**src/rtl/inverter_bank_if.sv**
```systemverilog
// Bus bundle for inverter_bank: data input, combinational and registered
// outputs, invert-mask programming and activity-counter observation.
// Optional macro INVERTER_BANK_PARITY_EN adds the y_par signal.
interface inverter_bank_if #(
  parameter int WIDTH = 1,
  parameter int CNT_W = 8
);
  logic [WIDTH-1:0] a;
  logic [WIDTH-1:0] y;
  logic             in_valid;
  logic [WIDTH-1:0] y_q;
  logic             out_valid;
  logic             mask_we;
  logic [WIDTH-1:0] mask_wdata;
  logic [WIDTH-1:0] mask;
  logic [CNT_W-1:0] act_cnt;
  logic             act_clr;
`ifdef INVERTER_BANK_PARITY_EN
  logic             y_par;

  modport master (
    output a, in_valid, mask_we, mask_wdata, act_clr,
    input  y, y_q, out_valid, mask, act_cnt, y_par
  );

  modport slave (
    input  a, in_valid, mask_we, mask_wdata, act_clr,
    output y, y_q, out_valid, mask, act_cnt, y_par
  );
`else
  modport master (
    output a, in_valid, mask_we, mask_wdata, act_clr,
    input  y, y_q, out_valid, mask, act_cnt
  );

  modport slave (
    input  a, in_valid, mask_we, mask_wdata, act_clr,
    output y, y_q, out_valid, mask, act_cnt
  );
`endif
endinterface

```
**src/rtl/inverter_bank.sv**
```systemverilog
// inverter_bank: per-bit programmable inverter with a combinational output,
// a valid-qualified registered output and a saturating activity counter.
// After reset the mask is all ones, so the block is a plain inverter.
// Optional macro INVERTER_BANK_PARITY_EN adds a registered parity bit y_par.
module inverter_bank #(
  parameter int WIDTH = 1,
  parameter int CNT_W = 8
) (
  input logic         clk,
  input logic         rst,
  inverter_bank_if.slave bus
);

  // Even-parity helper: XOR reduction of a data word.
  function automatic logic parity_f(input logic [WIDTH-1:0] v);
    return ^v;
  endfunction

  logic [WIDTH-1:0] mask_r;
  logic [WIDTH-1:0] y_s;
  logic [WIDTH-1:0] y_q_r;
  logic             out_valid_r;
  logic [CNT_W-1:0] act_cnt_r;
  logic             cnt_inc_s;

  // Combinational data path; uses the mask currently held, never reset.
  always_comb begin
    y_s = bus.a ^ mask_r;
  end

  // Counter step qualifier: accepted word that changes y_q, not yet saturated.
  always_comb begin
    cnt_inc_s = 1'b0;
    if (bus.in_valid && (y_s != y_q_r) && (act_cnt_r != {CNT_W{1'b1}})) begin
      cnt_inc_s = 1'b1;
    end else begin
      cnt_inc_s = 1'b0;
    end
  end

  // Invert-mask register; a same-cycle write only takes effect after the edge.
  always_ff @(posedge clk) begin
    if (rst) begin
      mask_r <= {WIDTH{1'b1}};
    end else if (bus.mask_we) begin
      mask_r <= bus.mask_wdata;
    end else begin
      mask_r <= mask_r;
    end
  end

  // Registered output path: capture on in_valid, hold otherwise.
  always_ff @(posedge clk) begin
    if (rst) begin
      y_q_r       <= {WIDTH{1'b0}};
      out_valid_r <= 1'b0;
    end else if (bus.in_valid) begin
      y_q_r       <= y_s;
      out_valid_r <= 1'b1;
    end else begin
      y_q_r       <= y_q_r;
      out_valid_r <= 1'b0;
    end
  end

  // Activity counter: clear beats increment, saturates instead of wrapping.
  always_ff @(posedge clk) begin
    if (rst) begin
      act_cnt_r <= {CNT_W{1'b0}};
    end else if (bus.act_clr) begin
      act_cnt_r <= {CNT_W{1'b0}};
    end else if (cnt_inc_s) begin
      act_cnt_r <= act_cnt_r + CNT_W'(1);
    end else begin
      act_cnt_r <= act_cnt_r;
    end
  end

`ifdef INVERTER_BANK_PARITY_EN
  logic y_par_r;

  // Parity of each accepted word, registered alongside y_q.
  always_ff @(posedge clk) begin
    if (rst) begin
      y_par_r <= 1'b0;
    end else if (bus.in_valid) begin
      y_par_r <= parity_f(y_s);
    end else begin
      y_par_r <= y_par_r;
    end
  end

  assign bus.y_par = y_par_r;
`endif

  assign bus.y         = y_s;
  assign bus.y_q       = y_q_r;
  assign bus.out_valid = out_valid_r;
  assign bus.mask      = mask_r;
  assign bus.act_cnt   = act_cnt_r;

endmodule

```
**src/flat_wrapper.sv**
```systemverilog
// flat-port wrapper written by rule: the top's interface ports become plain ports
module inverter_bank_flat 
#(
  parameter int WIDTH = 1,
  parameter int CNT_W = 8
)
  (clk, rst, bus_a, bus_in_valid, bus_mask_we, bus_mask_wdata, bus_act_clr, bus_y, bus_y_q, bus_out_valid, bus_mask, bus_act_cnt);
  inverter_bank_if #(.WIDTH(WIDTH), .CNT_W(CNT_W)) bus_i ();
  input logic clk;
  input logic rst;
  input wire logic [$bits(bus_i.a)-1:0] bus_a;
  input wire logic [$bits(bus_i.in_valid)-1:0] bus_in_valid;
  input wire logic [$bits(bus_i.mask_we)-1:0] bus_mask_we;
  input wire logic [$bits(bus_i.mask_wdata)-1:0] bus_mask_wdata;
  input wire logic [$bits(bus_i.act_clr)-1:0] bus_act_clr;
  output wire logic [$bits(bus_i.y)-1:0] bus_y;
  output wire logic [$bits(bus_i.y_q)-1:0] bus_y_q;
  output wire logic [$bits(bus_i.out_valid)-1:0] bus_out_valid;
  output wire logic [$bits(bus_i.mask)-1:0] bus_mask;
  output wire logic [$bits(bus_i.act_cnt)-1:0] bus_act_cnt;
  assign bus_i.a = bus_a;
  assign bus_i.in_valid = bus_in_valid;
  assign bus_i.mask_we = bus_mask_we;
  assign bus_i.mask_wdata = bus_mask_wdata;
  assign bus_i.act_clr = bus_act_clr;
  assign bus_y = bus_i.y;
  assign bus_y_q = bus_i.y_q;
  assign bus_out_valid = bus_i.out_valid;
  assign bus_mask = bus_i.mask;
  assign bus_act_cnt = bus_i.act_cnt;
  inverter_bank #(.WIDTH(WIDTH), .CNT_W(CNT_W)) u_core (.clk(clk), .rst(rst), .bus(bus_i));
endmodule
```
**config.mk**
```make
export PLATFORM = asap7
export DESIGN_NAME = inverter_bank_flat
export DESIGN_NICKNAME = d
export VERILOG_FILES = /design/src/rtl/inverter_bank_if.sv /design/src/rtl/inverter_bank.sv /design/src/flat_wrapper.sv
export SDC_FILE = /design/constraint.sdc
export NUM_CORES = 1
export LEC_CHECK = 0
export BUFFER_PORTS_ARGS = -buffer_cell BUFx2_ASAP7_75t_R
export CAP_MARGIN = 20
export CORE_ASPECT_RATIO = 0.9
export CORE_UTILIZATION = 35
export CORNER = WC
export CTS_CLUSTER_SIZE = 40
export DETAILED_ROUTE_END_ITERATION = 6
export MAX_ROUTING_LAYER = M5
export PLACE_DENSITY_LB_ADDON = 0.15
export SYNTH_ARGS = -nofsm -noshare
export SYNTH_HDL_FRONTEND = slang
export SYNTH_SLANG_ARGS = --single-unit
```
**constraint.sdc**
```tcl
# times in ps, capacitances in fF
create_clock -name clk -period 800 [get_ports clk]
set_clock_uncertainty 15 [all_clocks]
set_input_delay 120 -clock clk [delete_from_list [all_inputs] [get_ports clk]]
set_output_delay 120 -clock clk [all_outputs]
set_load 5 [all_outputs]
```
==> metrics.md, run 1 <==
| Metric | Value |
|---|---|
| Share of layout cells above drive strength 1 | 45.2% |
| Via density | 5.06 |
| Initial core utilization | 36.5% |
| Fin. Hold Viols | 0 |
| Hold/Removal Path Class | primary input to flop |
| Status | finished, final reports clean |
| Setup slack after layout | ~400 ps |
| Final Cell Area | roughly 12 um2 |
| RSZ-0062 raised after global routing | false |
| Cell variety after synth | 27 |
| Syn_area_per_cell | 0.129 um2 |
| Cell Pwr Density | 2250 nW/um2 |
| Max-Slew Margin vs Limit | 49.7% |
| Mapped Cells | 76 |
| Buffers and inverters on the worst path | 1 |
| Ports | 19 |
| CTS tree | done |
| Leak | 137 nW |
| Critical-path top delay cell | DFFHQNx1 |
| Detailed Place HPWL | 130 um |
| Routed wire length on M4 | 11 um |
| CP Launch Type | flop |
| Delay of the slowest critical-path stage | 87 ps |
| Die Y | 7.01 um |
| DR top layer | M5 |
| Die footprint | 53.1 um2 |
| Post-CTS Resized | 0 |
| Mapped Nets | 83 |
| Sequential area share after synthesis | 32.8% |
| Synth Cell Area | 9.77 um2 |
| Register bit total from synthesis | 11 |
| Vias | 653 |
| Post-route ant nets | 0 |
| DRC errors left | 0 |
| Final setup violating endpoints | 0 |
| Crit. End Element | output port |
| Placed insts | 125 |
| Clk sinks | 11 |
| Ys flop type | DFFHQNx1 |
| Setup TNS | 0 ps |
| Final cell count without fillers | 129 |
| Nets | a little over 100 |
| Crit Path Max Fanout | 4 |
| First-pass DRT Iterations | 3 |
| Area post-placement | roughly 12 um2 |
| WL final | 165 um |
| Placer congestion estimate | approximately 0.5 |
| WHS | 80.7 ps |
| Post-place setup slack | 361 ps |
| CTS HTree Levels | 1 |
| F_max | 2490 MHz |
| Vias in the first global route | 668 |
| Post-synthesis async set-or-reset flop share | 0% |
| Crit path DAT | 266 ps |
| WL M2 | 72 um |
| Routed wire per std cell | approximately 1.3 um |
| Die X | 7.57 um |
| Reg clk slew, reported paths | slightly above 30 ps |
| Worst path cell trace | XNOR2x2 -> BUFx2 |
| TritonCTS buffer count | 3 |
| M3 WL | 73 um |
| VDD IR max | 0.950 mV |
| Synth warnings | 1 |
| Clk buf depth | 2 |
| Crit share post-route | around 50% |
| Rows | 18 |
| Diodes inserted | 0 |
| Worst path top cell family by delay | flip-flops |
| Power Total | approximately 0.027 mW |
| Slew Viols, Final | 0 |
| Root buf cell | BUFx2 |
| PortBufs | 18 |
| Post-CTS Setup Bufs | 0 |
| Cts-stage hold buffer count | 0 |
| Worst Tran Pin Value | ~160 ps |
| Worst setup path class | flop to output port |
| Gr ovfl total | 0 |
| Max-cap violations | 0 |
| Tmin final | 401 ps |
| Worst skew pair latency | 58 ps |
| First-pass GRT wire length | 280 um |
| Area Growth Syn to Fin | 21.8% |
| GRT Total Usage | 5.37% |
| Core Region | roughly 27 um2 |
| Largest net degree at the start of global routing | 15 |
| DR iter-0 viols | 17 |
| Final Core Density | between 40% and 50% |
| Worst EP required | 665 ps |
## state kept, by name, indices dropped and copies added (netlist names)
register / cells
u_core.bus.act_cnt: 8
u_core.bus.mask: 1
u_core.bus.out_valid: 1
u_core.bus.y_q: 1
## synthesized netlist by cell type (3+ instances only)
library cell | n | area, um2
AO21x2 | 3 | 0.306
OR2x2 | 3 | 0.262
NAND3x1 | 3 | 0.481
AND2x2 | 4 | 0.350
AND5x1 | 4 | 0.467
DFFHQNx1 | 11 | 3.21
AND3x1 | 4 | 0.350
AO31x2 | 3 | 0.700
AND4x1 | 3 | 0.306
INVx1 | 13 | 0.569
## layout make-up
type	count	area [um2]
clock buffer	4	0.292
timing repair buffer	18	1.31
sequential	11	3.21
multi-input combinational	46	5.41
inverter	14	0.627
tap	36	1.05
fill	150	14.9
## cell usage in the layout (no fill, tap or decap), types with 3 or more instances in the layout
cell type and n:
AND2x2 4, OR2x2 3, AO21x2 3, DFFHQNx1 11
AND4x1 3, AO31x2 3, AND5x1 4, INVx1 13
NAND3x1 3, BUFx2 22, AND3x1 4
## power breakdown
group	leakage (nW)	internal [mW]	switching (mW)
Sequential	29.2	0.0131	0.000228
Clock	3.77	0.00393	0.00403
Combinational	104	0.00203	0.00331
Total	137	0.0191	0.00756
## final timing paths
path / from / to / slack (ps) / cells after the start
setup / recovery: u_core.bus.mask / bus_y / 399 / 2
setup reg to reg: u_core.bus.mask / u_core.bus.act_cnt[5] / 418 / 4
hold / removal: rst / u_core.bus.mask / 81 / 2
hold reg to reg: u_core.bus.act_cnt[3] / u_core.bus.act_cnt[3] / 81 / 1
## per-layer routing
metal	vias up	global-route usage, %
M1	290	-
M4	12	2.24
M2	324	9.70
M3	27	6.81
M6	0	-
M7	-	-
M5	0	1.75
## kinds of logic after synthesis
group           share of synthesized area (%)
compound gates                           16.7
xor+xnor                                 5.22
buf+inv                                  11.8
flops                                    32.8
simple gates                             33.4
No activity file was read; power rests on OpenSTA's default activity.
==> run 2: changes to the inputs <==
- clock period: 800 -> 410 ps (I/O delays scaled with it)
==> run 2 against run 1 <==
Non-clock buffer count grew 3. Sequential power up 95%. Global-route usage increased by 0.44 points. Combinational power grew 95%. Power up 98%. First-iteration DRC count shrank 29%. Design area grew 1.8%. Routed wire length up 5.5%. Utilization grew 0.82 points. Final cell count increased by 2.3%. Largest cell class unchanged. Largest power group unchanged.
==> metrics.md, run 2 (same netlist as run 1, synthesis figures left out) <==
| Metric | Value |
|---|---|
| Status | finished, final reports clean (unchanged) |
| WHS | 18.6 ps (was 80.7 ps) |
| Tmin final | 385 ps |
| Critical R2R Launch | u_core.bus.mask (unchanged) |
| DR iter-0 viols | 12 (was 17) |
| Buffers and inverters on the worst path | 0 (was 1) |
| Clk buf depth | 2 (unchanged) |
| Placed insts | 128 (was 125) |
| Placer congestion estimate | 0.502 (was 0.512) |
| Root buf cell | BUFx2 (unchanged) |
| Post-CTS Resized | 0 (unchanged) |
| Final setup violating endpoints | 0 (unchanged) |
| Worst path cell trace | XNOR2x2 -> XNOR2x1 -> AND5x1 -> AO21x2 (was XNOR2x2 -> BUFx2) |
| Hold/Removal Path Class | primary input to flop (unchanged) |
| Gr ovfl total | 0 (unchanged) |
| Commonest cells after routing, fill and taps aside | 25 x BUFx2, 13 x INVx1, 11 x DFFHQNx1 (was 22 x BUFx2, 13 x INVx1, 11 x DFFHQNx1) |
| Post-route ant nets | 0 (unchanged) |
| Cts-stage hold buffer count | 0 (unchanged) |
| Worst Reg-to-Reg Cells | 4 (unchanged) |
| Die footprint | 53.1 um2 (unchanged) |
| TritonCTS buffer count | 3 (unchanged) |
| Worst setup path class | flop to flop (was flop to output port) |
| Crit share post-route | between 90% and 100% |
| Slew Viols, Final | 0 (unchanged) |
| CP startpoint | u_core.bus.mask (unchanged) |
| Critical path depth | 4 (was 2) |
| Max FFs per register | 8 (unchanged) |
| R2R Setup Slk | 25 ps (was 418 ps) |
| CTS HTree Levels | 1 (unchanged) |
| Core Region | 26.8 um2 (unchanged) |
| Rows | 18 (unchanged) |
| CP Launch Type | flop (unchanged) |
| Power Total | 0.0531 mW (was 0.0268 mW) |
| Worst EP required | 437 ps (was 665 ps) |
| Setup TNS | 0 ps (unchanged) |
| DRC errors left | 0 (unchanged) |
| Delay of the slowest critical-path stage | 89 ps (was 87 ps) |
| Max-Slew Margin vs Limit | 48.9% (was 49.7%) |
| Detailed Place HPWL | 134 um (was 130 um) |
| Max-cap violations | 0 (unchanged) |
| Diodes inserted | 0 (unchanged) |
| Final cell count without fillers | 132 (was 129) |
| Share of layout cells above drive strength 1 | 46.9% (was 45.2%) |
| Via density | 5.34 (was 5.06) |
| Vias in the first global route | 702 (was 668) |
| Worst path top cell family by delay | XOR/XNOR gates (was flip-flops) |
| Crit. End Element | flop (was output port) |
| Critical-path top delay cell | DFFHQNx1 (unchanged) |
| Worst skew pair latency | 60 ps (was 58 ps) |
| Capturing point of the worst reg2reg path | u_core.bus.act_cnt[5] (unchanged) |
| Crit Path Max Fanout | 11 (was 4) |
| Nets | 104 (was 101) |
| Commonest non-fill, non-tap cell in the layout | BUFx2 (unchanged) |
| Post-CTS Setup Bufs | 0 (unchanged) |
| PortBufs | 18 (unchanged) |
| Area Growth Syn to Fin | 24.0% (was 21.8%) |
| CTS tree | done (unchanged) |
| Vias | 705 (was 653) |
| Die X | 7.57 um (unchanged) |
| Crit path DAT | 413 ps (was 266 ps) |
| Die Y | 7.01 um (unchanged) |
| Fin. Hold Viols | 0 (unchanged) |
| Reg clk slew, reported paths | 34 ps (was 30 ps) |
| Initial core utilization | 36.5% (unchanged) |
| First-pass GRT wire length | 306 um (was 280 um) |
| Largest net degree at the start of global routing | 15 (unchanged) |
| Routed wire per std cell | 1.32 um (was 1.28 um) |
| VDD IR max | 1.79 mV (was 0.950 mV) |
| Clk sinks | 11 (unchanged) |
| F_max | 2600 MHz |
| GRT Total Usage | 5.81% (was 5.37%) |
| WL final | 174 um (was 165 um) |
| Crit path to | u_core.bus.act_cnt[5] (was bus_y) |
| Leak | 141 nW (was 137 nW) |
| Cell Pwr Density | 4380 nW/um2 (was 2250 nW/um2) |
| RSZ-0062 raised after global routing | false (unchanged) |
| Worst Tran Pin Value | 164 ps (was 161 ps) |
| Ports | 19 (unchanged) |
| First-pass DRT Iterations | 2 (was 3) |
-- run 2: per-stage QoR --
stage	cell area (um2)	setup WS [ps]	utilization (%)
2_1_floorplan	9.77	43.5	-
3_3_place_gp	11.8	33.3	44.2
3_5_place_dp	11.8	26.1	44.2
4_1_cts	12.1	25.0	45.3
5_1_grt	12.1	13.9	45.3
6_report	12.1	24.9	45.3
-- run 2: worst register-to-register path: stages (launching register included) --
cell and delay [ps]:
DFFHQNx1 89, XNOR2x2 72, XNOR2x1 83, AND5x1 83, AO21x2 27
-- run 2: layer usage --
layer,global-route usage (%),wire length [um]
M5,2.06,9
M3,7.46,70
M6,-,0
M2,10.3,82
M7,-,0
M4,2.31,12
-- run 2: final cells by class --
cell class / instances / area [um2]
timing repair buffer: 21 / 1.53
clock buffer: 4 / 0.292
inverter: 14 / 0.627
tap: 36 / 1.05
multi-input combinational: 46 / 5.41
sequential: 11 / 3.21
fill: 147 / 14.7
-- run 2: where the power goes --
part           total (mW)  switching, mW  leakage (nW)  internal [mW]
clock              0.0164        0.00870          3.77        0.00768
combinational      0.0106        0.00648           108        0.00406
sequential         0.0261       0.000483          29.2         0.0256
total              0.0531         0.0157           141         0.0373
-- run 2: worst min-delay path by stage --
stage	from	endpoint	slack [ps]	cells after the start
CTS	rst	u_core.bus.mask	17	2
global placement	u_core.bus.act_cnt[7]	u_core.bus.act_cnt[7]	87	2
floorplan	rst	u_core.bus.mask	55	1
finish	rst	u_core.bus.mask	19	2
detailed placement	u_core.bus.act_cnt[7]	u_core.bus.act_cnt[7]	88	2
global route	rst	u_core.bus.mask	16	2
==> run 3: changes to the inputs <==
- ABC_AREA: unset -> 1
==> run 3 against run 2 <==
Power grew 0.47%. Die area is essentially flat. Flip-flop and latch count stayed put. Sequential power barely moved. Via count down 6.2%. Synthesized cell count shrank 1.3%. Fmax is 6.0% higher. Hold slack worse by 14 ps.
==> metrics.md, run 3 <==
| Metric | Value |
|---|---|
| Initial core utilization | 36.4% (was 36.5%) |
| VDD IR max | 1.89 mV (was 1.79 mV) |
| Synth Cell Area | 9.75 um2 (was 9.77 um2) |
| Share of layout cells above drive strength 1 | 38.4% (was 46.9%) |
| CTS HTree Levels | 1 (unchanged) |
| Worst skew pair latency | 59 ps (was 60 ps) |
| Max-Slew Margin vs Limit | 73.1% (was 48.9%) |
| Max-cap violations | 0 (unchanged) |
| M3 WL | 64 um (was 70 um) |
| Commonest non-fill, non-tap cell in the layout | BUFx2 (unchanged) |
| Nets | 107 (was 104) |
| GRT Total Usage | 5.63% (was 5.81%) |
| Max FFs per register | 8 (unchanged) |
| Largest net degree at the start of global routing | 9 (was 15) |
| Int Power | 0.0370 mW (was 0.0373 mW) |
| Seq pwr share | 48.9% (was 49.1%) |
| Sequential area share after synthesis | 32.9% (was 32.8%) |
| Cell variety after synth | 15 (was 27) |
| Clock power share | 29.8% (was 30.8%) |
| WL M2 | 75 um (was 82 um) |
| Top cell type by total area after synthesis | DFFHQNx1 (unchanged) |
| Worst setup path class | flop to flop (unchanged) |
| RSZ-0062 raised after global routing | false (unchanged) |
| Status | finished, final reports clean (unchanged) |
| Slew Viols, Final | 0 (unchanged) |
| Net Sw Power | 0.0162 mW (was 0.0157 mW) |
| CTS tree | done (unchanged) |
| Power Total | 0.0534 mW (was 0.0531 mW) |
| Commonest cells after routing, fill and taps aside | 25 x BUFx2, 13 x INVx1, 11 x DFFHQNx1 (unchanged) |
| TritonCTS buffer count | 3 (unchanged) |
| Post-CTS Resized | 0 (unchanged) |
| Mapped Nets | 82 (was 83) |
| Via density | 4.90 (was 5.34) |
| Setup TNS | 0 ps (unchanged) |
| Worst EP required | 431 ps (was 437 ps) |
| Routed wire length on M4 | 11 um (was 12 um) |
| PortBufs | 18 (unchanged) |
| First-pass GRT wire length | 290 um (was 306 um) |
| CP Launch Type | flop (unchanged) |
| Core Region | 26.8 um2 (unchanged) |
| Vias in the first global route | 680 (was 702) |
| Fin. Hold Viols | 0 (unchanged) |
| Die X | 7.56 um (was 7.57 um) |
| Detailed Place HPWL | 131 um (was 134 um) |
| Post-synthesis async set-or-reset flop share | 0% (unchanged) |
| Clk buf depth | 2 (unchanged) |
| Tmin final | 363 ps (was 385 ps) |
| Vias | 661 (was 705) |
| Combinational Power Share | 21.3% (was 20.1%) |
| DR iter-0 viols | 11 (was 12) |
| Leak | 137 nW (was 141 nW) |
| Die Y | 7.01 um (about the same) |
| Cts-stage hold buffer count | 1 (was 0) |
| Cell Pwr Density | 4250 nW/um2 (was 4380 nW/um2) |
| Sw Share | 30.4% (was 29.5%) |
| DRC errors left | 0 (unchanged) |
| First-pass DRT Iterations | 2 (unchanged) |
| Top-count cell post-synth | INVx1 (unchanged) |
| Clk sinks | 11 (unchanged) |
| Crit. End Element | flop (unchanged) |
| Final setup violating endpoints | 0 (unchanged) |
| Worst Tran Pin Value | 86.2 ps (was 164 ps) |
| Top-area cell type share of the netlist area | 32.9% (was 32.8%) |
| Crit path DAT | 385 ps (was 413 ps) |
| Routed wire per std cell | 1.21 um (was 1.32 um) |
| Syn_area_per_cell | 0.130 um2 (was 0.129 um2) |
| Diodes inserted | 0 (unchanged) |
| Mapped Cells | 75 (was 76) |
| Placer congestion estimate | 0.510 (was 0.502) |
| Most area-consuming cells after synthesis | DFFHQNx1 33%, XOR2x2 13%, AOI21x1 12% (was DFFHQNx1 33%, AO31x2 7.2%, INVx1 5.8%) |
| Crit share post-route | 88.6% (was 93.9%) |
| Crit Path Max Fanout | 8 (was 11) |
| Post-route ant nets | 0 (unchanged) |
| Die footprint | 53.0 um2 (was 53.1 um2) |
| Reg clk slew, reported paths | 33 ps (was 34 ps) |
| Synth warnings | 1 (unchanged) |
| Post-CTS Setup Bufs | 0 (unchanged) |
| Gr ovfl total | 0 (unchanged) |
| Synth top cells by count | 13 x INVx1, 11 x DFFHQNx1, 10 x AOI21x1, 10 x NAND2x1, 9 x OAI21x1 (was 13 x INVx1, 11 x DFFHQNx1, 4 x AND2x2, 4 x AND3x1, 4 x AND5x1) |
| Ports | 19 (unchanged) |
| F_max | 2750 MHz (was 2600 MHz) |
| Rows | 18 (unchanged) |
| Area Growth Syn to Fin | 28.7% (was 24.0%) |
| Hold/Removal Path Class | primary input to flop (unchanged) |
| WL final | 163 um (was 174 um) |
| Root buf cell | BUFx2 (unchanged) |
| Ys flop type | DFFHQNx1 (unchanged) |
| Register bit total from synthesis | 11 (unchanged) |
[run 3: cell count changes in the layout (fill, tap and decap cells not counted), sizes merged, moves of 4 or more]
cell and delta:
AND2 -4, AND3 -4, AND5 -4, AO21 -4, AOI21 +9, NAND2 +9, NOR2 +5, OAI21 +9
XOR2 +8
[run 3: area by class of cell]
class / count / area, um2
sequential: 11 / 3.21
multi-input combinational: 50 / 5.90
inverter: 13 / 0.569
tap: 36 / 1.05
fill: 141 / 14.2
clock buffer: 4 / 0.292
timing repair buffer: 21 / 1.53
[run 3: worst max-delay path: stages (launching register included)]
cell	delay (ps)
DFFHQNx1	96
XOR2x2	65
XOR2x2	66
NOR2x2	51
NAND2x1	25
AOI21x1	20
[run 3: kinds of logic (layout without fill, tap and decap cells)]
family                 after synthesis  in the layout  synth area share (%)
AO/OA/AOI/OAI                       20             20                  23.6
XOR/XNOR                             8              8                  13.2
buffers and inverters               14             38                  6.58
flip-flops                          11             11                  32.9
AND/OR/NAND/NOR                     22             22                  23.8
[run 3: metrics by stage]
step	area [um2]	utilization [%]	worst slack (ps)	hold slack, ps	std cells
global route	12.6	46.9	33.7	2.95	135
CTS	12.6	46.9	44.5	2.55	135
finish	12.6	46.9	46.6	4.89	135
floorplan	9.75	-	30.7	40.5	75
detailed placement	12.2	45.5	48.4	69.8	130
global placement	12.2	45.5	54.7	69.0	130
[run 3: power by group through the flow]
stage | Sequential (mW) | Clock (mW) | Combinational (mW)
CTS | 0.0261 | 0.0166 | 0.0115
floorplan | 0.0271 | 0 | 0.00827
global placement | 0.0270 | 0 | 0.0112
detailed placement | 0.0270 | 0 | 0.0113
finish | 0.0261 | 0.0159 | 0.0114
global route | 0.0261 | 0.0173 | 0.0120
[run 3: path summary, 6_finish.rpt]
path | endpoint | slack [ps] | startpoint | depth (start not counted)
max | u_core.bus.act_cnt[0] | 47 | u_core.bus.mask | 5
min | u_core.bus.y_q | 5 | bus_in_valid | 2
max reg2reg | u_core.bus.act_cnt[0] | 47 | u_core.bus.mask | 5
min reg2reg | u_core.bus.mask | 70 | u_core.bus.mask | 1
[run 3: routing by layer]
metal	part of all wire [%]	track usage, %
M3	39	7.05
M7	0	-
M4	6.7	1.39
M5	6.7	3.10
M6	0	-
M2	46	10.0
